===== src/rtl/execute_pkg.sv =====
// Shared definitions for the execute stage with the multiply/divide unit.
package execute_pkg;

  // Execute control bus field positions
  localparam int EB_MF_HI  = 4;   // MF source: 1 = HI, 0 = LO
  localparam int EB_IMM    = 6;   // operand B = sign-extended immediate
  localparam int EB_SHAMT  = 7;   // operand A = shift amount
  localparam int EB_DST_RD = 8;   // destination = rd
  localparam int EB_DST_31 = 9;   // destination = r31
  localparam int EB_LINK   = 10;  // A = pc, B = 1
  localparam int EB_MD_LSB = 11;
  localparam int EB_MD_MSB = 12;

  // ALU operation encodings (execute_bus[3:0])
  localparam logic [3:0] ALU_ADD  = 4'd0;
  localparam logic [3:0] ALU_SUB  = 4'd1;
  localparam logic [3:0] ALU_AND  = 4'd2;
  localparam logic [3:0] ALU_OR   = 4'd3;
  localparam logic [3:0] ALU_XOR  = 4'd4;
  localparam logic [3:0] ALU_NOR  = 4'd5;
  localparam logic [3:0] ALU_SLT  = 4'd6;
  localparam logic [3:0] ALU_SLTU = 4'd7;
  localparam logic [3:0] ALU_SLL  = 4'd8;
  localparam logic [3:0] ALU_SRL  = 4'd9;
  localparam logic [3:0] ALU_SRA  = 4'd10;
  localparam logic [3:0] ALU_LUI  = 4'd11;

  // Multiply/divide operation field
  typedef enum logic [1:0] {
    MD_NONE  = 2'b00,
    MD_MULTU = 2'b01,
    MD_DIVU  = 2'b10,
    MD_MF    = 2'b11
  } mdop_e;

  // Iterative unit state
  typedef enum logic [1:0] {
    S_IDLE = 2'd0,
    S_MUL  = 2'd1,
    S_DIV  = 2'd2
  } md_state_e;

  // Operand source after forwarding
  typedef enum logic [1:0] {
    FW_REG = 2'd0,
    FW_MEM = 2'd1,
    FW_WB  = 2'd2
  } fw_sel_e;

endpackage


===== src/rtl/execute_muldiv_unit.sv =====
// Iterative unsigned multiply (shift-add) / divide (restoring) with HI/LO.
// One iteration per cycle; HI/LO are only written on the final iteration.
module muldiv_unit
  import execute_pkg::*;
#(
  parameter int LEN = 32
) (
  input  logic           clk,
  input  logic           reset,
  input  logic           start,
  input  logic [1:0]     op,
  input  logic [LEN-1:0] a,
  input  logic [LEN-1:0] b,
  output logic           busy,
  output logic [LEN-1:0] hi,
  output logic [LEN-1:0] lo
);

  localparam int CW = $clog2(LEN) + 1;

  md_state_e      state_q, state_d;
  logic [CW-1:0]  cnt_q, cnt_d;
  logic [LEN-1:0] acc_q, acc_d;    // partial product high half / remainder
  logic [LEN-1:0] quo_q, quo_d;    // multiplier being consumed / quotient
  logic [LEN-1:0] m_q, m_d;        // multiplicand / divisor
  logic [LEN-1:0] hi_q, hi_d;
  logic [LEN-1:0] lo_q, lo_d;

  logic [LEN:0]   mul_sum, div_sh, div_diff;
  logic           div_ok;
  logic [LEN-1:0] step_hi, step_lo;

  // One iteration of whichever operation is running
  always_comb begin
    mul_sum  = {1'b0, acc_q} + (quo_q[0] ? {1'b0, m_q} : '0);
    div_sh   = {acc_q, quo_q[LEN-1]};
    div_diff = div_sh - {1'b0, m_q};
    div_ok   = (div_sh >= {1'b0, m_q});
    if (state_q == S_MUL) begin
      step_hi = mul_sum[LEN:1];
      step_lo = {mul_sum[0], quo_q[LEN-1:1]};
    end else begin
      // divisor 0: every step succeeds, giving LO = all ones, HI = A
      step_hi = div_ok ? div_diff[LEN-1:0] : div_sh[LEN-1:0];
      step_lo = {quo_q[LEN-2:0], div_ok};
    end
  end

  // Next-state: latch operands on start, iterate, commit HI/LO on last step
  always_comb begin
    state_d = state_q;
    cnt_d   = cnt_q;
    acc_d   = acc_q;
    quo_d   = quo_q;
    m_d     = m_q;
    hi_d    = hi_q;
    lo_d    = lo_q;
    case (state_q)
      S_IDLE: begin
        if (start) begin
          cnt_d = CW'(LEN);
          acc_d = '0;
          if (op == MD_DIVU) begin
            state_d = S_DIV;
            quo_d   = a;
            m_d     = b;
          end else begin
            state_d = S_MUL;
            quo_d   = b;
            m_d     = a;
          end
        end
      end
      default: begin
        acc_d = step_hi;
        quo_d = step_lo;
        cnt_d = cnt_q - CW'(1);
        if (cnt_q == CW'(1)) begin
          hi_d    = step_hi;
          lo_d    = step_lo;
          state_d = S_IDLE;
        end
      end
    endcase
  end

  // State and datapath registers; reset aborts any operation
  always_ff @(posedge clk or negedge reset) begin
    if (!reset) begin
      state_q <= S_IDLE;
      cnt_q   <= '0;
      acc_q   <= '0;
      quo_q   <= '0;
      m_q     <= '0;
      hi_q    <= '0;
      lo_q    <= '0;
    end else begin
      state_q <= state_d;
      cnt_q   <= cnt_d;
      acc_q   <= acc_d;
      quo_q   <= quo_d;
      m_q     <= m_d;
      hi_q    <= hi_d;
      lo_q    <= lo_d;
    end
  end

  assign busy = (state_q != S_IDLE);
  assign hi   = hi_q;
  assign lo   = lo_q;

endmodule


===== src/rtl/execute_muldiv.sv =====
// MIPS execute stage: forwarding, ALU, iterative MULTU/DIVU with HI/LO,
// stall request and flush, registered into EX/MEM.
module execute_muldiv
  import execute_pkg::*;
#(
  parameter int len          = 32,
  parameter int NB           = $clog2(len),
  parameter int len_exec_bus = 13,
  parameter int len_mem_bus  = 9,
  parameter int len_wb_bus   = 2
) (
  input  logic                    clk,
  input  logic                    reset,
  input  logic [len-1:0]          in_pc_branch,
  input  logic [len-1:0]          in_reg1,
  input  logic [len-1:0]          in_reg2,
  input  logic [len-1:0]          in_sign_extend,
  input  logic [NB-1:0]           in_rs,
  input  logic [NB-1:0]           in_rt,
  input  logic [NB-1:0]           in_rd,
  input  logic [NB-1:0]           in_shamt,
  input  logic [len_exec_bus-1:0] execute_bus,
  input  logic [len_mem_bus-1:0]  memory_bus,
  input  logic [len_wb_bus-1:0]   writeBack_bus,
  input  logic                    register_write_3_4,
  input  logic                    register_write_4_5,
  input  logic [NB-1:0]           rd_3_4,
  input  logic [NB-1:0]           rd_4_5,
  input  logic [len-1:0]          in_mem_forw,
  input  logic [len-1:0]          in_wb_forw,
  input  logic                    flush,
  output logic                    stall_out,
  output logic [len-1:0]          out_pc_branch,
  output logic [len-1:0]          out_alu,
  output logic [len-1:0]          out_reg2,
  output logic [NB-1:0]           out_write_reg,
  output logic                    zero_flag,
  output logic [len_mem_bus-1:0]  memory_bus_out,
  output logic [len_wb_bus-1:0]   writeBack_bus_out
);

  fw_sel_e        sel_a, sel_b;
  logic [len-1:0] fwd_a, fwd_b, op_a, op_b, alu_res, result;
  logic [NB-1:0]  dest;
  logic [1:0]     mdop;
  logic           md_busy, md_start, bubble;
  logic [len-1:0] md_hi, md_lo;
  logic           unused_bits;

  logic [len-1:0]         pcb_q, pcb_d, alu_q, alu_d, reg2_q, reg2_d;
  logic [NB-1:0]          wreg_q, wreg_d;
  logic                   zero_q, zero_d;
  logic [len_mem_bus-1:0] mem_q, mem_d;
  logic [len_wb_bus-1:0]  wb_q, wb_d;

  assign mdop        = execute_bus[EB_MD_MSB:EB_MD_LSB];
  assign unused_bits = execute_bus[5];

  // Forwarding select: EX/MEM wins over MEM/WB, r0 is never forwarded
  always_comb begin
    sel_a = FW_REG;
    sel_b = FW_REG;
    if (register_write_3_4 && rd_3_4 != '0 && rd_3_4 == in_rs)      sel_a = FW_MEM;
    else if (register_write_4_5 && rd_4_5 != '0 && rd_4_5 == in_rs) sel_a = FW_WB;
    if (register_write_3_4 && rd_3_4 != '0 && rd_3_4 == in_rt)      sel_b = FW_MEM;
    else if (register_write_4_5 && rd_4_5 != '0 && rd_4_5 == in_rt) sel_b = FW_WB;
  end

  // Forwarding muxes and ALU operand selection
  always_comb begin
    case (sel_a)
      FW_MEM:  fwd_a = in_mem_forw;
      FW_WB:   fwd_a = in_wb_forw;
      default: fwd_a = in_reg1;
    endcase
    case (sel_b)
      FW_MEM:  fwd_b = in_mem_forw;
      FW_WB:   fwd_b = in_wb_forw;
      default: fwd_b = in_reg2;
    endcase
    if (execute_bus[EB_LINK])       op_a = in_pc_branch;
    else if (execute_bus[EB_SHAMT]) op_a = {{(len-NB){1'b0}}, in_shamt};
    else                            op_a = fwd_a;
    if (execute_bus[EB_LINK])       op_b = len'(1);
    else if (execute_bus[EB_IMM])   op_b = in_sign_extend;
    else                            op_b = fwd_b;
  end

  // ALU; shifts move operand B by the low bits of operand A
  always_comb begin
    case (execute_bus[3:0])
      ALU_SUB:  alu_res = op_a - op_b;
      ALU_AND:  alu_res = op_a & op_b;
      ALU_OR:   alu_res = op_a | op_b;
      ALU_XOR:  alu_res = op_a ^ op_b;
      ALU_NOR:  alu_res = ~(op_a | op_b);
      ALU_SLT:  alu_res = {{(len-1){1'b0}}, ($signed(op_a) < $signed(op_b))};
      ALU_SLTU: alu_res = {{(len-1){1'b0}}, (op_a < op_b)};
      ALU_SLL:  alu_res = op_b << op_a[NB-1:0];
      ALU_SRL:  alu_res = op_b >> op_a[NB-1:0];
      ALU_SRA:  alu_res = $signed(op_b) >>> op_a[NB-1:0];
      ALU_LUI:  alu_res = {op_b[len/2-1:0], {(len/2){1'b0}}};
      default:  alu_res = op_a + op_b;
    endcase
  end

  // Stall any mul/div-class op while the unit is busy; start only from idle
  assign stall_out = md_busy && (mdop != MD_NONE);
  assign md_start  = (mdop == MD_MULTU || mdop == MD_DIVU) && !md_busy && !flush;
  assign bubble    = stall_out || flush;

  muldiv_unit #(.LEN(len)) u_muldiv (
    .clk   (clk),
    .reset (reset),
    .start (md_start),
    .op    (mdop),
    .a     (fwd_a),
    .b     (fwd_b),
    .busy  (md_busy),
    .hi    (md_hi),
    .lo    (md_lo)
  );

  // EX/MEM next values; a bubble clears destination and control buses
  always_comb begin
    result = (mdop == MD_MF) ? (execute_bus[EB_MF_HI] ? md_hi : md_lo) : alu_res;
    if (execute_bus[EB_DST_31])      dest = NB'(31);
    else if (execute_bus[EB_DST_RD]) dest = in_rd;
    else                             dest = in_rt;
    pcb_d  = in_pc_branch + in_sign_extend;
    alu_d  = result;
    zero_d = (result == '0);
    reg2_d = fwd_b;
    wreg_d = bubble ? '0 : dest;
    mem_d  = bubble ? '0 : memory_bus;
    wb_d   = bubble ? '0 : writeBack_bus;
  end

  // EX/MEM pipeline register
  always_ff @(posedge clk or negedge reset) begin
    if (!reset) begin
      pcb_q  <= '0;
      alu_q  <= '0;
      zero_q <= 1'b0;
      reg2_q <= '0;
      wreg_q <= '0;
      mem_q  <= '0;
      wb_q   <= '0;
    end else begin
      pcb_q  <= pcb_d;
      alu_q  <= alu_d;
      zero_q <= zero_d;
      reg2_q <= reg2_d;
      wreg_q <= wreg_d;
      mem_q  <= mem_d;
      wb_q   <= wb_d;
    end
  end

  assign out_pc_branch     = pcb_q;
  assign out_alu           = alu_q;
  assign zero_flag         = zero_q;
  assign out_reg2          = reg2_q;
  assign out_write_reg     = wreg_q;
  assign memory_bus_out    = mem_q;
  assign writeBack_bus_out = wb_q;

endmodule


===== config.mk =====
export PLATFORM = asap7
export DESIGN_NAME = execute_muldiv
export DESIGN_NICKNAME = d
export VERILOG_FILES = /design/src/rtl/execute_pkg.sv /design/src/rtl/execute_muldiv_unit.sv /design/src/rtl/execute_muldiv.sv
export SDC_FILE = /design/constraint.sdc
export NUM_CORES = 1
export LEC_CHECK = 0
export BUFFER_PORTS_ARGS = -buffer_cell BUFx2_ASAP7_75t_R
export CORE_UTILIZATION = 50
export CORNER = TC
export CTS_CLUSTER_SIZE = 16
export DETAILED_ROUTE_END_ITERATION = 10
export PLACE_DENSITY = 0.71
export SLEW_MARGIN = 20
export SYNTH_ARGS = -nofsm -noshare
export SYNTH_HDL_FRONTEND = slang
export SYNTH_SLANG_ARGS = --single-unit

===== constraint.sdc =====
# times in ps, capacitances in fF
create_clock -name clk -period 1160 [get_ports clk]
set_input_delay 290 -clock clk [delete_from_list [all_inputs] [get_ports clk]]
set_output_delay 290 -clock clk [all_outputs]
set_load 0.5 [all_outputs]

* Word level (Yosys, flattened, before mapping)
Cells that the tools add are included.
** Storage, ports and cells
- Word-level logic and storage cells :: 113
- Bits in registers :: 281
- Output and inout bits :: 114
- Input bits :: 251
** Operators by class
- Add/sub/neg operators :: 6
- Equality and inequality tests :: 25
- Shift operators :: 3
- Muxes and demuxes :: 34
- Reduce and logical (&&, ||, !) cells :: 23
- $lt $le $gt $ge :: 3
- Bitwise operators :: 5
** Operators with widths (count)
- $mux W32 :: 16
- $pmux W32 S11 :: 1
- $pmux W32 S2 :: 2
- $add A32 B32 Y32 :: 2
- $lt A32 B32 Y1 :: 2
- $sub A32 B32 Y32 :: 2
- $add A32 B32 Y33 :: 1
- $ge A33 B32 Y1 :: 1
- $and A32 B32 Y32 :: 1
- $logic_not A32 Y1 :: 1
- $not A32 Y32 :: 1
- $or A32 B32 Y32 :: 1
- $shl A32 B5 Y32 :: 1
- $shr A32 B5 Y32 :: 1
- $sshr A32 B5 Y32 :: 1
- $xor A32 B32 Y32 :: 1
- $eq A5 B5 Y1 :: 4
- $mux W2 :: 9
- $eq A4 B3 Y1 const B :: 4
- $eq A4 B4 Y1 const B :: 4
- $mux W5 :: 3
- $mux W6 :: 2
- $reduce_bool A5 Y1 :: 2
- $logic_and A1 B1 Y1 :: 9
- 14 further kinds :: 27

* Logic depth before layout (Yosys ltp)
Gate-level depths: netlist of run 1.
- Depth in word-level cells :: 14
- Depth in mapped cells :: 27
- Mapped depth without buffers :: 25

* By module
From an unflattened synthesis of run 1, not the netlist that was laid out.
** Second synthesis, totals
- Cell total of the unflattened synthesis :: 4435
- Area, all modules :: 529.050 sq um
** Modules (own cells, without submodules)
- execute_muldiv :: area an instance 296.645 sq um, times used 1, sequential area each 42.836 sq um, cells each 2582
- muldiv_unit :: area an instance 232.405 sq um, times used 1, sequential area each 63.685 sq um, cells each 1853

* Worst setup path after synthesis of run 1
Ideal clock, no wire load.
- Kind :: input port to flip-flop
- From :: in in_rs[3]
- To :: reg zero_q (netlist: zero_flag)
- Path slack :: 106.9 ps
- Cell stages on the path :: 24
- Buffers on the path :: 4
- Required time :: 1140.3 ps
- Data arrival time :: 1033.4 ps
- Path through :: XOR2x2 > OR5x1 > BUFx2 > OR3x1 > AO31x2 > OA21x2 > OAI21x1 > INVx2 > BUFx2 > BUFx2 > BUFx2 > FAx1 > OA21x2 > AO21x1 > MAJx2 > XNOR2x2 > AO221x1 > OR4x1 > NAND2x1 > OA211x2 > AND5x1 > AND5x1 > AND5x1 > AND3x2
** Between the ends
- Word-level cells in the longest chain between the ends :: 13
- Elaborated cells between the ends (all ways) :: 25
- Those cells by class :: 2 x add/sub; 2 x order compare; 4 x eq/ne; 3 x shift; 7 x mux; 4 x bitwise; 3 x reduce/logical
** Ends and longest elaborated chain
- start: declaration :: RTL line execute_muldiv.sv:18 : input logic [NB-1:0] in_rs,
- $eq A5 B5 Y1 :: RTL line execute_muldiv.sv:64 : else if (register_write_4_5 && rd_4_5 != '0 && rd_4_5 == in_rs) sel_a = FW_WB;
- $logic_and A1 B1 Y1 :: RTL line execute_muldiv.sv:64
- $mux W2 :: RTL line execute_muldiv.sv:64
- $mux W2 (*) :: RTL line execute_muldiv.sv:63 : if (register_write_3_4 && rd_3_4 != '0 && rd_3_4 == in_rs) sel_a = FW_MEM;
- $eq A2 B2 Y1 or $eq A2 B1 Y1 (tied branches) :: RTL line execute_muldiv.sv:71 : case (sel_a)
- $pmux W32 S2 (*) :: RTL line execute_muldiv.sv:71
- $mux W32 (*) :: RTL line execute_muldiv.sv:82 : else if (execute_bus[EB_SHAMT]) op_a = {{(len-NB){1'b0}}, in_shamt};
- $mux W32 (*) :: RTL line execute_muldiv.sv:81 : if (execute_bus[EB_LINK]) op_a = in_pc_branch;
- branches (longest 2 deep; another with $add A32 B32 Y32)
- $pmux W32 S11 (*) :: RTL line execute_muldiv.sv:91 : case (execute_bus[3:0])
- $mux W32 (*) :: RTL line execute_muldiv.sv:126 : result = (mdop == MD_MF) ? (execute_bus[EB_MF_HI] ? md_hi : md_lo) : alu_res;
- $logic_not A32 Y1 (*) :: RTL line execute_muldiv.sv:132 : zero_d = (result == '0);
- named net zero_d :: RTL line execute_muldiv.sv:52 : logic zero_q, zero_d;
- end signal: assignment :: RTL line execute_muldiv.sv:152 : zero_q <= zero_d;
- end: declaration :: RTL line execute_muldiv.sv:52
Mark *: on every way through the listed nets, which the timed path passes.
A chain may end at the register's enable or synchronous reset.

* Worst setup path in the final report of run 1
- From :: in rd_4_5[4]
- To :: reg zero_q (netlist: zero_flag)
** Between the ends
- Word-level cells in the longest chain between the ends :: 14
- Elaborated cells between the ends (all ways) :: 34
- Those cells by class :: 2 x add/sub; 2 x order compare; 6 x eq/ne; 3 x shift; 12 x mux; 4 x bitwise; 5 x reduce/logical
** Ends and longest elaborated chain
- start: declaration :: RTL line execute_muldiv.sv:28 : input logic [NB-1:0] rd_4_5,
- $reduce_bool A5 Y1 :: RTL line execute_muldiv.sv:66 : else if (register_write_4_5 && rd_4_5 != '0 && rd_4_5 == in_rt) sel_b = FW_WB;
- $logic_and A1 B1 Y1 :: RTL line execute_muldiv.sv:66
- $logic_and A1 B1 Y1 (*) :: RTL line execute_muldiv.sv:66
- $mux W2 (*) :: RTL line execute_muldiv.sv:66
- $mux W2 (*) :: RTL line execute_muldiv.sv:65 : if (register_write_3_4 && rd_3_4 != '0 && rd_3_4 == in_rt) sel_b = FW_MEM;
- $eq A2 B2 Y1 or $eq A2 B1 Y1 (tied branches) :: RTL line execute_muldiv.sv:76 : case (sel_b)
- $pmux W32 S2 (*) :: RTL line execute_muldiv.sv:76
- named net fwd_b[13] :: RTL line execute_muldiv.sv:43 : logic [len-1:0] fwd_a, fwd_b, op_a, op_b, alu_res, result;
- $mux W32 (*) :: RTL line execute_muldiv.sv:85 : else if (execute_bus[EB_IMM]) op_b = in_sign_extend;
- $mux W32 (*) :: RTL line execute_muldiv.sv:84 : if (execute_bus[EB_LINK]) op_b = len'(1);
- branches (longest 2 deep; another with $add A32 B32 Y32)
- $pmux W32 S11 (*) :: RTL line execute_muldiv.sv:91
- $mux W32 (*) :: RTL line execute_muldiv.sv:126
- $logic_not A32 Y1 (*) :: RTL line execute_muldiv.sv:132
- named net zero_d :: RTL line execute_muldiv.sv:52
Marked as above.

==> results of run 1 <==
[worst max-delay path by stage]
stage	start	to	slack, ps	cells past startpoint
6_report	rd_4_5[4]	zero_flag	90	27
5_1_grt	rd_4_5[4]	zero_flag	81	27
4_1_cts	rd_4_5[4]	zero_flag	118	26
3_5_place_dp	rd_4_5[4]	zero_flag	20	27
3_3_place_gp	rd_4_5[4]	zero_flag	25	26
2_1_floorplan	in_rs[3]	zero_flag	107	24
[cell usage in the layout (no fill, tap or decap), types with 82 or more instances in the layout]
master / n
AND2x2: 301
AND3x1: 246
AO21x1: 392
AOI21x1: 107
BUFx2: 363
DFFASRHQNx1: 281
INVx1: 370
MAJx2: 82
NAND2x1: 218
NOR2x1: 143
OA211x2: 212
OA21x2: 236
OAI21x1: 91
OR2x2: 133
OR3x1: 252
TIEHIx1: 281
XNOR2x2: 182
[power breakdown]
part | internal, mW | leakage [nW] | switching [mW] | total [mW]
Combinational | 0.787 | 335 | 0.775 | 1.56
Sequential | 0.422 | 49.2 | 0.147 | 0.568
Clock | 0.120 | 10.5 | 0.112 | 0.231
Total | 1.33 | 395 | 1.03 | 2.36
[synthesized netlist by cell type (21+ instances only)]
cell	n	area share, %
AOI211x1	43	1.5
MAJx2	82	2.2
AO22x1	54	1.4
OAI22x1	24	0.70
OA22x2	21	0.61
DFFASRHQNx1	281	21
OR3x1	252	4.4
INVx1	371	3.2
OAI21x1	91	2.1
AND4x1	28	0.57
OA31x2	32	1.4
OR4x1	32	0.65
AO21x1	393	6.9
OR2x2	133	2.3
AOI21x1	107	2.5
NOR2x1	143	2.5
NAND3x1	33	1.1
NAND2x1	218	3.8
OA211x2	212	4.9
AND3x1	246	4.3
AO221x1	81	2.4
AO32x1	44	1.0
BUFx2	333	4.9
XOR2x2	63	2.0
AOI221x1	29	1.2
XNOR2x2	182	5.8
OA21x2	236	4.8
AND2x2	301	5.3
[kinds of logic after synthesis]
kind of cell | share of synthesized area, %
AO/OA/AOI/OAI | 33.7
XOR/XNOR | 7.94
adder cells (fa/ha/maj) | 2.52
buffers and inverters | 8.63
flip-flops | 21.3
other | 0.00876
AND/OR/NAND/NOR | 25.9
[metrics by stage]
stage / instances / cell area (µm²)
final: 4911 / 538
after global routing: 4911 / 538
after CTS: 4906 / 537
after detailed placement: 4881 / 530
after global placement: 4881 / 530
after floorplan: 4486 / 512
[metal layers]
layer | share of wire (%) | track usage, % | vias up | wire length [µm]
M1 | - | - | 15400 | -
M2 | 32 | 40.0 | 24400 | 5420
M3 | 45 | 33.0 | 4685 | 7720
M4 | 20 | 9.61 | 426 | 3390
M5 | 3.9 | 3.99 | 20 | 669
M6 | 0.076 | 0 | 0 | 13
M7 | 0 | 0 | - | 0
[worst max-delay path: stages]
cell,delay [ps]
BUFx2,22
OR5x1,54
NAND2x1,26
OA33x2,62
BUFx6f,37
AOI221x1,40
INVx2,22
OA211x2,44
XOR2x2,48
NOR2x1,38
AOI21x1,25
OAI21x1,23
AO21x1,23
AO21x1,23
AO21x1,32
INVx1,11
OA21x2,29
FAx1,30
OR3x1,24
AO21x1,18
OA211x2,27
AND5x1,47
OA211x2,35
OAI21x1,16
AOI221x1,18
AND4x1,34
AND3x2,28
[layout make-up]
| cell class | count | area (µm²) |
|---|---|---|
| well taps | 291 | 8.49 |
| tie cells | 281 | 12.3 |
| multi-input cells | 3189 | 350 |
| clock inverters | 2 | 0.219 |
| flip-flops and latches | 281 | 107 |
| fillers | 5567 | 450 |
| clock buffers | 23 | 6.55 |
| repair buffers | 464 | 37.4 |
| inverters | 380 | 16.8 |
==> results.md, run 1 <==
* Most used flip-flop cell after synthesis: DFFASRHQNx1
* Fin crit share at 92.2%
* Hold_buf cts at 0
* Worst hold slack at 59.3 ps
* Pre-CTS setup slack at 20.0 ps
* H-tree levels at 1
* Final net count at 4878
* Tot Pwr at 2.36 mW
* Syn Area/Cell at 0.119 µm²
* Synth unique cells at 49
* Row count at 116
* Placer congestion estimate at 0.705
* Die Ht at 33.6 µm
* Clk slew on worst S/H paths at 14 ps
* Sink of the worst hold path: u_muldiv.hi[26]
* Synth Cell Area at 500 µm²
* Pwr dens at around 4400 nW/µm²
* Global route overflow at 0
* Fmax at between 900 and 1000 MHz
* Drt wl/cell at 3.51 µm
* Drt via density at approximately 9.2
* Cells after synthesis at 4206
* CTS sink count at 281
* R2R cell count at 24
* Vias in the first global route at 36.8k
* Max-Cap Viols at 0
* DRC at 0
* Synth Warn # at 1
* Setup Crit Path Kind: input port to register
* Final core utilization at 54.5%
* Req. time, crit path at 1230 ps
* Io pins at 365
* Share of layout cells above drive strength 1 at between 30% and 40%
* WL final at 17200 µm
* Largest net degree at the start of global routing at between 100 and 150
* HP Class: register to register
* CTS root buf: BUFx8
* Ant. Diodes at 0
* Layout Skew at 14.0 ps
* DR iter-0 viols at roughly 1.3k
* Post-DRT Antenna Nets at 0
* Total GRT Usage at 17.6%
* Rel. slew slack at between 20% and 30%
* Unrepaired setup endpoints after global routing: false
* Layout area overhead at 7.72%
* Status: finished, final reports clean
* Clk Latency, worst-skew pair at 99 ps
* RR Endpoint: u_muldiv.acc_q[30]
* Register-to-Register Setup Slack at approximately 280 ps
* CTS Buffer Depth at 3
* TritonCTS clock tree: done
* Die area at roughly 1100 µm²
* Hold Path Depth at 1
* PortBufs at between 300 and 400
* Final hold vios at 0
* Startpoint Class: input port
* Max VDD drop at 0.00257 V
* First-pass GRT wire length at 23900 µm
* Worst-path fanout max at 17
* Max Slew Vio Count at 0
* Leak at just under 400 nW
* Crit path arrival time at 1140 ps
* Synth async-reset ratio at 100%
* Core box area at 988 µm²
* R2R Path Start: u_muldiv.m_q[0]
* Final setup fails at 0
* Drt pass-1 iters at 4
* Tmin final at between 1000 and 1500 ps
* Total CTS buffers at 21
* Initial core utilization at 50.6%
* Setup TNS at 0 ps
* Die width at 33.6 µm
* Post-synthesis sequential area ratio at 21.3%
* Least-Margin Pin Slew at 247 ps
* Hold Startpoint: u_muldiv.hi[26]
* Flops & latches, synth at 281
* Post-CTS Setup Bufs at 0
* Via count at 45.0k
* Post-route setup slack at 90.2 ps
* DP HPWL at between 10000 and 15000 µm
* Crit end category: register
* Post-CTS sizing at 0
Note: power is estimated with default switching activity, not from simulation.
==> run 2, diff against run 1 <==
ABC_AREA = 1   (was unset)
==> results.md, run 2 <==
* CTS root buf: BUFx8 (unchanged)
* Flops & latches, synth at 281 (unchanged)
* Die area at 1200 µm² (was 1130 µm²)
* Pwr dens at 4140 nW/µm² (was 4390 nW/µm²)
* DP HPWL at 14700 µm (was 13600 µm)
* Clock Power Share at 10.1% (was 9.8%)
* TritonCTS clock tree: done (unchanged)
* Post-synth top area share at 20.0% (was 21.3%)
* Max Slew Vio Count at 11 (was 0)
* Switching pwr at 1.16 mW (was 1.03 mW)
* Synth Warn # at 1 (unchanged)
* Leading cell type by number of instances after synthesis: INVx1 (was AO21x1)
* Startpoint Class: input port (unchanged)
* Max VDD drop at 0.00288 V (was 0.00257 V)
* Post-CTS Setup Bufs at 0 (unchanged)
* Initial core utilization at 50.5% (was 50.6%)
* Largest area contributor in the netlist: DFFASRHQNx1 (unchanged)
* Total GRT Usage at 17.4% (was 17.6%)
* Synth Cell Area at 533 µm² (was 500 µm²)
* Die Ht at 34.7 µm (was 33.6 µm)
* Via count at 46.1k (was 45.0k)
* Final net count at 5588 (was 4878)
* Worst hold slack at 59.0 ps (was 59.3 ps)
* Core box area at 1060 µm² (was 988 µm²)
* Fmax at 970 MHz (was 935 MHz)
* Max-Cap Viols at 0 (unchanged)
* Fin crit share at 88.9% (was 92.2%)
* Final setup fails at 0 (unchanged)
* Sw Share at 48.2% (was 43.8%)
* Ant. Diodes at 0 (unchanged)
* Post-synthesis sequential area ratio at 20.0% (was 21.3%)
* Hold_buf cts at 0 (unchanged)
* Logic pwr share at 69.0% (was 66.1%)
* Cells after synthesis at 4784 (was 4206)
* First-pass GRT wire length at 25100 µm (was 23900 µm)
* Most frequent cells in the layout: INVx1 (691), NAND2x1 (562), OAI21x1 (498), AOI21x1 (476), NOR2x1 (428) (was AO21x1 (392), INVx1 (370), BUFx2 (363), AND2x2 (301))
* Post-DRT Antenna Nets at 0 (unchanged)
* Violated checks: max-slew violations
* Tot Pwr at 2.40 mW (was 2.36 mW)
* Rel. slew slack at -1.98% (was 22.7%)
* Internal at 1.25 mW (was 1.33 mW)
* WL final at 17800 µm (was 17200 µm)
* Share of layout cells above drive strength 1 at 24.3% (was 39.1%)
* Setup Crit Path Kind: input port to register (unchanged)
* Slowest stage delay, CP at 83 ps (was 62 ps)
* Sequential power share at 20.8% (was 24.1%)
* Tmin final at 1031 ps (was 1070 ps)
* Worst-path fanout max at 17 (unchanged)
* Total CTS buffers at 22 (was 21)
* CP most frequent cell: AOI21x1 (was AO21x1)
* PortBufs at 363 (unchanged)
* Synth cell count leaders: INVx1 (697), NAND2x1 (562), OAI21x1 (498), AOI21x1 (476), NOR2x1 (428) (was AO21x1 (393), INVx1 (371), BUFx2 (333), AND2x2 (301), DFFASRHQNx1 (281))
* Unrepaired setup endpoints after global routing: false (unchanged)
* Drt pass-1 iters at 4 (unchanged)
* Synth unique cells at 46 (was 49)
* Clk Latency, worst-skew pair at 107 ps (was 99 ps)
* Final hold vios at 0 (unchanged)
* Crit end category: register (unchanged)
* Leak at 424 nW (was 395 nW)
* Largest net degree at the start of global routing at 83 (was 119)
* Crit-path slowest cell: NOR2x1 (was OA33x2)
* CTS Buffer Depth at 3 (unchanged)
* Least-Margin Pin Slew at 326 ps (was 247 ps)
* CTS sink count at 281 (unchanged)
* HP Class: register to register (unchanged)
* Placer congestion estimate at 0.695 (was 0.705)
* Layout area overhead at 8.92% (was 7.72%)
* Die width at 34.7 µm (was 33.6 µm)
* DRC at 0 (unchanged)
* Syn Area/Cell at 0.111 µm² (was 0.119 µm²)
* Req. time, crit path at 1233 ps (was 1230 ps)
* Crit path arrival time at 1103 ps (was 1140 ps)
* Clk slew on worst S/H paths at 15 ps (was 14 ps)
* H-tree levels at 1 (unchanged)
* Drt via density at 8.19 (was 9.15)
* Io pins at 365 (unchanged)
* Global route overflow at 0 (unchanged)
* Row count at 120 (was 116)
* Top cells by area, synth: DFFASRHQNx1 (20%), OAI21x1 (11%), AOI21x1 (10%) (was DFFASRHQNx1 (21%), AO21x1 (6.9%), XNOR2x2 (5.8%))
* Status: finished with violations (was finished, final reports clean)
* DR iter-0 viols at 1024 (was 1269)
* Most common cell after layout, fill and taps aside: INVx1 (was AO21x1)
* Most used flip-flop cell after synthesis: DFFASRHQNx1 (unchanged)
* Drt wl/cell at 3.16 µm (was 3.51 µm)
* Vias in the first global route at 39.2k (was 36.8k)
* Post-CTS sizing at 0 (unchanged)
* Synth async-reset ratio at 100% (unchanged)
* Setup TNS at 0 ps (unchanged)
* Layout Skew at 18.5 ps (was 14.0 ps)
[run 2: cell count changes in the layout (fill, tap and decap cells not counted), moves of 113 or more]
cell,delta
NOR2x1,+285
OR3x1,-193
OR2x2,-119
NAND2x1,+344
AOI21x1,+369
OAI21x1,+407
OA211x2,-179
INVx1,+321
AND3x1,-113
[run 2: final cells by class]
class                   count  area [µm²]
clock buffers              22        6.62
clock inverters             4        1.09
fillers                  6130         476
inverters                 711        31.5
multi-input cells        3579         378
flip-flops and latches    281         107
well taps                 301        8.78
tie cells                 281        12.3
repair buffers            452        35.9
[run 2: cell families (layout without fill, tap and decap cells)]
family | Yosys count | after routing | synth area share (%)
AO/OA/AOI/OAI | 1704 | 1704 | 35.5
XOR/XNOR | 208 | 208 | 6.26
other | 1 | 281 | 0.00820
AND/OR/NAND/NOR | 1652 | 1652 | 28.7
buffers and inverters | 923 | 1189 | 9.10
adder cells (fa/ha/maj) | 15 | 15 | 0.492
flip-flops | 281 | 281 | 20.0
[run 2: power groups by stage]
stage	combinational, mW	clock (mW)	sequential, mW
2_1_floorplan	1.42	0	0.479
3_3_place_gp	1.62	0	0.503
3_5_place_dp	1.63	0	0.505
4_1_cts	1.64	0.243	0.499
5_1_grt	1.72	0.253	0.505
6_report	1.66	0.244	0.500
[run 2: path summary, 6_finish.rpt]
path | end | slack (ps) | cells past startpoint | from
hold reg to reg | u_muldiv.quo_q[1] | 59 | 1 | u_muldiv.quo_q[1]
setup / recovery | zero_flag | 129 | 29 | rd_4_5[0]
min in group asynchronous | out_alu[6] | 198 | 1 | reset
max in group asynchronous | out_reg2[22] | 744 | 2 | reset
setup reg to reg | u_muldiv.acc_q[8] | 460 | 26 | u_muldiv.quo_q[31]
hold / removal | u_muldiv.quo_q[1] | 59 | 1 | u_muldiv.quo_q[1]
[run 2: critical path: cells and delay by family]
family | cells | cell delay [ps]
AOI/OAI and AO/OA | 11 | 269
buffers and inverters | 2 | 40
adders and majority gates | 1 | 56
and+or+nand+nor | 14 | 399
xor gates and xnor gates | 1 | 38
[run 2: stage by stage]
step	std cells	util [%]	area (µm²)	setup slack, ps
after global placement	5598	54.1	572	54.5
after floorplan	5064	-	545	176
after global routing	5631	55.0	581	110
after detailed placement	5602	54.2	572	52.1
after CTS	5628	54.9	580	154
final	5631	55.0	581	129
[run 2: metal layers]
metal | up-vias | GRT usage [%] | routed length, µm
M7 | - | 0.0975 | 18
M6 | 6 | 0.345 | 64
M5 | 45 | 5.69 | 963
M4 | 547 | 7.24 | 2950
M3 | 4069 | 33.4 | 8160
M2 | 25000 | 38.9 | 5660
M1 | 16400 | - | -
==> run 3, diff against run 2 <==
RECOVER_POWER = 25   (was unset)
SETUP_SLACK_MARGIN = 40.0   (was unset)
==> results.md, run 3 (synthesis results as in run 2) <==
* Worst-path fanout max at 17 (unchanged)
* Vias in the first global route at 39.2k (unchanged)
* Internal at 1.25 mW (about the same)
* Final net count at 5588 (unchanged)
* Share of layout cells above drive strength 1 at 24.3% (unchanged)
* Ant. Diodes at 0 (unchanged)
* HP Class: register to register (unchanged)
* Post-DRT Antenna Nets at 0 (unchanged)
* Die area at 1200 µm² (unchanged)
* Sw Share at 48.2% (about the same)
* Tmin final at 1031 ps (about the same)
* Largest net degree at the start of global routing at 83 (unchanged)
* CTS root buf: BUFx8 (unchanged)
* DP HPWL at 14700 µm (unchanged)
* Violated checks: max-slew violations (unchanged)
* Io pins at 365 (unchanged)
* Pwr dens at 4140 nW/µm² (about the same)
* Final hold vios at 0 (unchanged)
* Final instance area at 581 µm² (about the same)
* Post-CTS Setup Bufs at 0 (unchanged)
* Clock Power Share at 10.1% (about the same)
* Max Slew Vio Count at 228 (was 11)
* Cell Area, Placed at 572 µm² (unchanged)
* Hold_buf cts at 0 (unchanged)
* PortBufs at 363 (unchanged)
* Switching pwr at 1.16 mW (about the same)
* Final setup fails at 0 (unchanged)
* Setup TNS at 0 ps (unchanged)
* DR iter-0 viols at 1072 (was 1024)
* Sequential power share at 20.8% (about the same)
* WL final at 17800 µm (about the same)
* Max-Cap Viols at 0 (unchanged)
* Clk slew on worst S/H paths at 16 ps (was 15 ps)
* Drt via density at 8.18 (was 8.19)
* Core box area at 1060 µm² (unchanged)
* H-tree levels at 1 (unchanged)
* Placer congestion estimate at 0.695 (unchanged)
* Crit path arrival time at 1104 ps (was 1103 ps)
* Total CTS buffers at 22 (unchanged)
* Fill cells at 6136 (was 6130)
* Leak at 423 nW (was 424 nW)
* DRC at 0 (unchanged)
* Unrepaired setup endpoints after global routing: false (unchanged)
* Row count at 120 (unchanged)
* Max VDD drop at 0.00287 V (was 0.00288 V)
* Layout Skew at 18.1 ps (was 18.5 ps)
* Non-Filler Instances at 5631 (unchanged)
* Rel. slew slack at -31.4% (was -1.98%)
* Most frequent cells in the layout: INVx1 (691), NAND2x1 (562), OAI21x1 (498), AOI21x1 (476), NOR2x1 (428) (unchanged)
* Post-CTS sizing at 0 (unchanged)
* Via count at 46.1k (about the same)
* FF/Latch Area at 107 µm² (unchanged)
* Most common cell after layout, fill and taps aside: INVx1 (unchanged)
* Drt pass-1 iters at 5 (was 4)
* Logic pwr share at 69.1% (was 69.0%)
* Post-route setup slack at 129 ps (about the same)
* Drt wl/cell at 3.16 µm (about the same)
* Pre-CTS setup slack at 52.1 ps (unchanged)
* First-pass GRT wire length at 25100 µm (unchanged)
* CTS Buffer Depth at 3 (unchanged)
* CTS sink count at 281 (unchanged)
* Crit end category: register (unchanged)
* Status: finished with violations (unchanged)
* Final core utilization at 54.9% (was 55.0%)
* Total GRT Usage at 17.4% (unchanged)
* Least-Margin Pin Slew at 421 ps (was 326 ps)
* Setup Crit Path Kind: input port to register (unchanged)
* Fin crit share at 88.9% (about the same)
* Die width at 34.7 µm (unchanged)
* Die Ht at 34.7 µm (unchanged)
* Clk Latency, worst-skew pair at 106 ps (was 107 ps)
* Global route overflow at 0 (unchanged)
* Initial core utilization at 50.5% (unchanged)
* Layout area overhead at 8.87% (was 8.92%)
* TritonCTS clock tree: done (unchanged)
* Fmax at 970 MHz (about the same)
* Placed cell count at 5602 (unchanged)
* Req. time, crit path at 1233 ps (about the same)
* Area of the multi-input gates at 378 µm² (unchanged)
* Startpoint Class: input port (unchanged)
-- run 3: changes by cell type in the layout (fill, tap and decap cells not counted) --
cell / before / now
BUFx2: 362 / 366
BUFx8: 4 / 3
BUFx6f: 20 / 18
BUFx3: 67 / 66
-- run 3: through the flow --
step / power, mW / hold WS (ps)
after floorplan: 1.89 / 56.4
after global placement: 2.12 / 58.2
after detailed placement: 2.14 / 58.4
after CTS: 2.38 / 58.5
after global routing: 2.48 / 60.5
final: 2.40 / 59.3
-- run 3: worst paths after layout --
check | from | end | slack [ps] | cells after the start
hold / removal | u_muldiv.quo_q[1] | u_muldiv.quo_q[1] | 59 | 1
hold reg to reg | u_muldiv.quo_q[1] | u_muldiv.quo_q[1] | 59 | 1
setup / recovery | rd_4_5[0] | zero_flag | 129 | 27
setup reg to reg | u_muldiv.quo_q[31] | u_muldiv.acc_q[8] | 460 | 26
min in group asynchronous | reset | out_alu[6] | 243 | 1
max in group asynchronous | reset | out_pc_branch[28] | 581 | 2
-- run 3: worst max-delay path: stages --
cell and delay (ps):
BUFx2 25, XOR2x2 38, NOR3x1 15, NAND3x1 72
NOR2x1 84, AO21x1 52, OAI21x1 22, NAND2x1 23
XOR2x2 63, NAND2x1 18, INVx1 19, AND3x1 34
NAND2x1 11, AO21x1 22, OA211x2 39, FAx1 57
AO221x1 39, AOI21x1 14, AND3x1 32, OAI21x1 15
NOR2x1 16, OAI21x1 19, AOI21x1 19, NAND2x1 14
NOR2x1 14, NAND2x1 12, NOR3x1 11
-- run 3: power groups by stage --
stage               clock (mW)  combinational (mW)  sequential [mW]
floorplan                    0                1.42            0.479
global placement             0                1.62            0.503
detailed placement           0                1.63            0.505
CTS                      0.243                1.64            0.499
global route             0.253                1.72            0.506
finish                   0.243                1.66            0.501
-- run 3: area by class of cell --
cell class	count	share of cell area [%]
multi-input cells	3579	65.1
flip-flops and latches	281	18.3
repair buffers	452	6.13
inverters	711	5.43
tie cells	281	2.12
well taps	301	1.51
clock buffers	22	1.14
clock inverters	4	0.188
-- run 3: metal layers --
metal	wire length [µm]	track usage, %
M6	44	0.345
M7	12	0.0975
M4	3010	7.24
M3	8150	33.4
M5	966	5.69
M2	5620	38.9
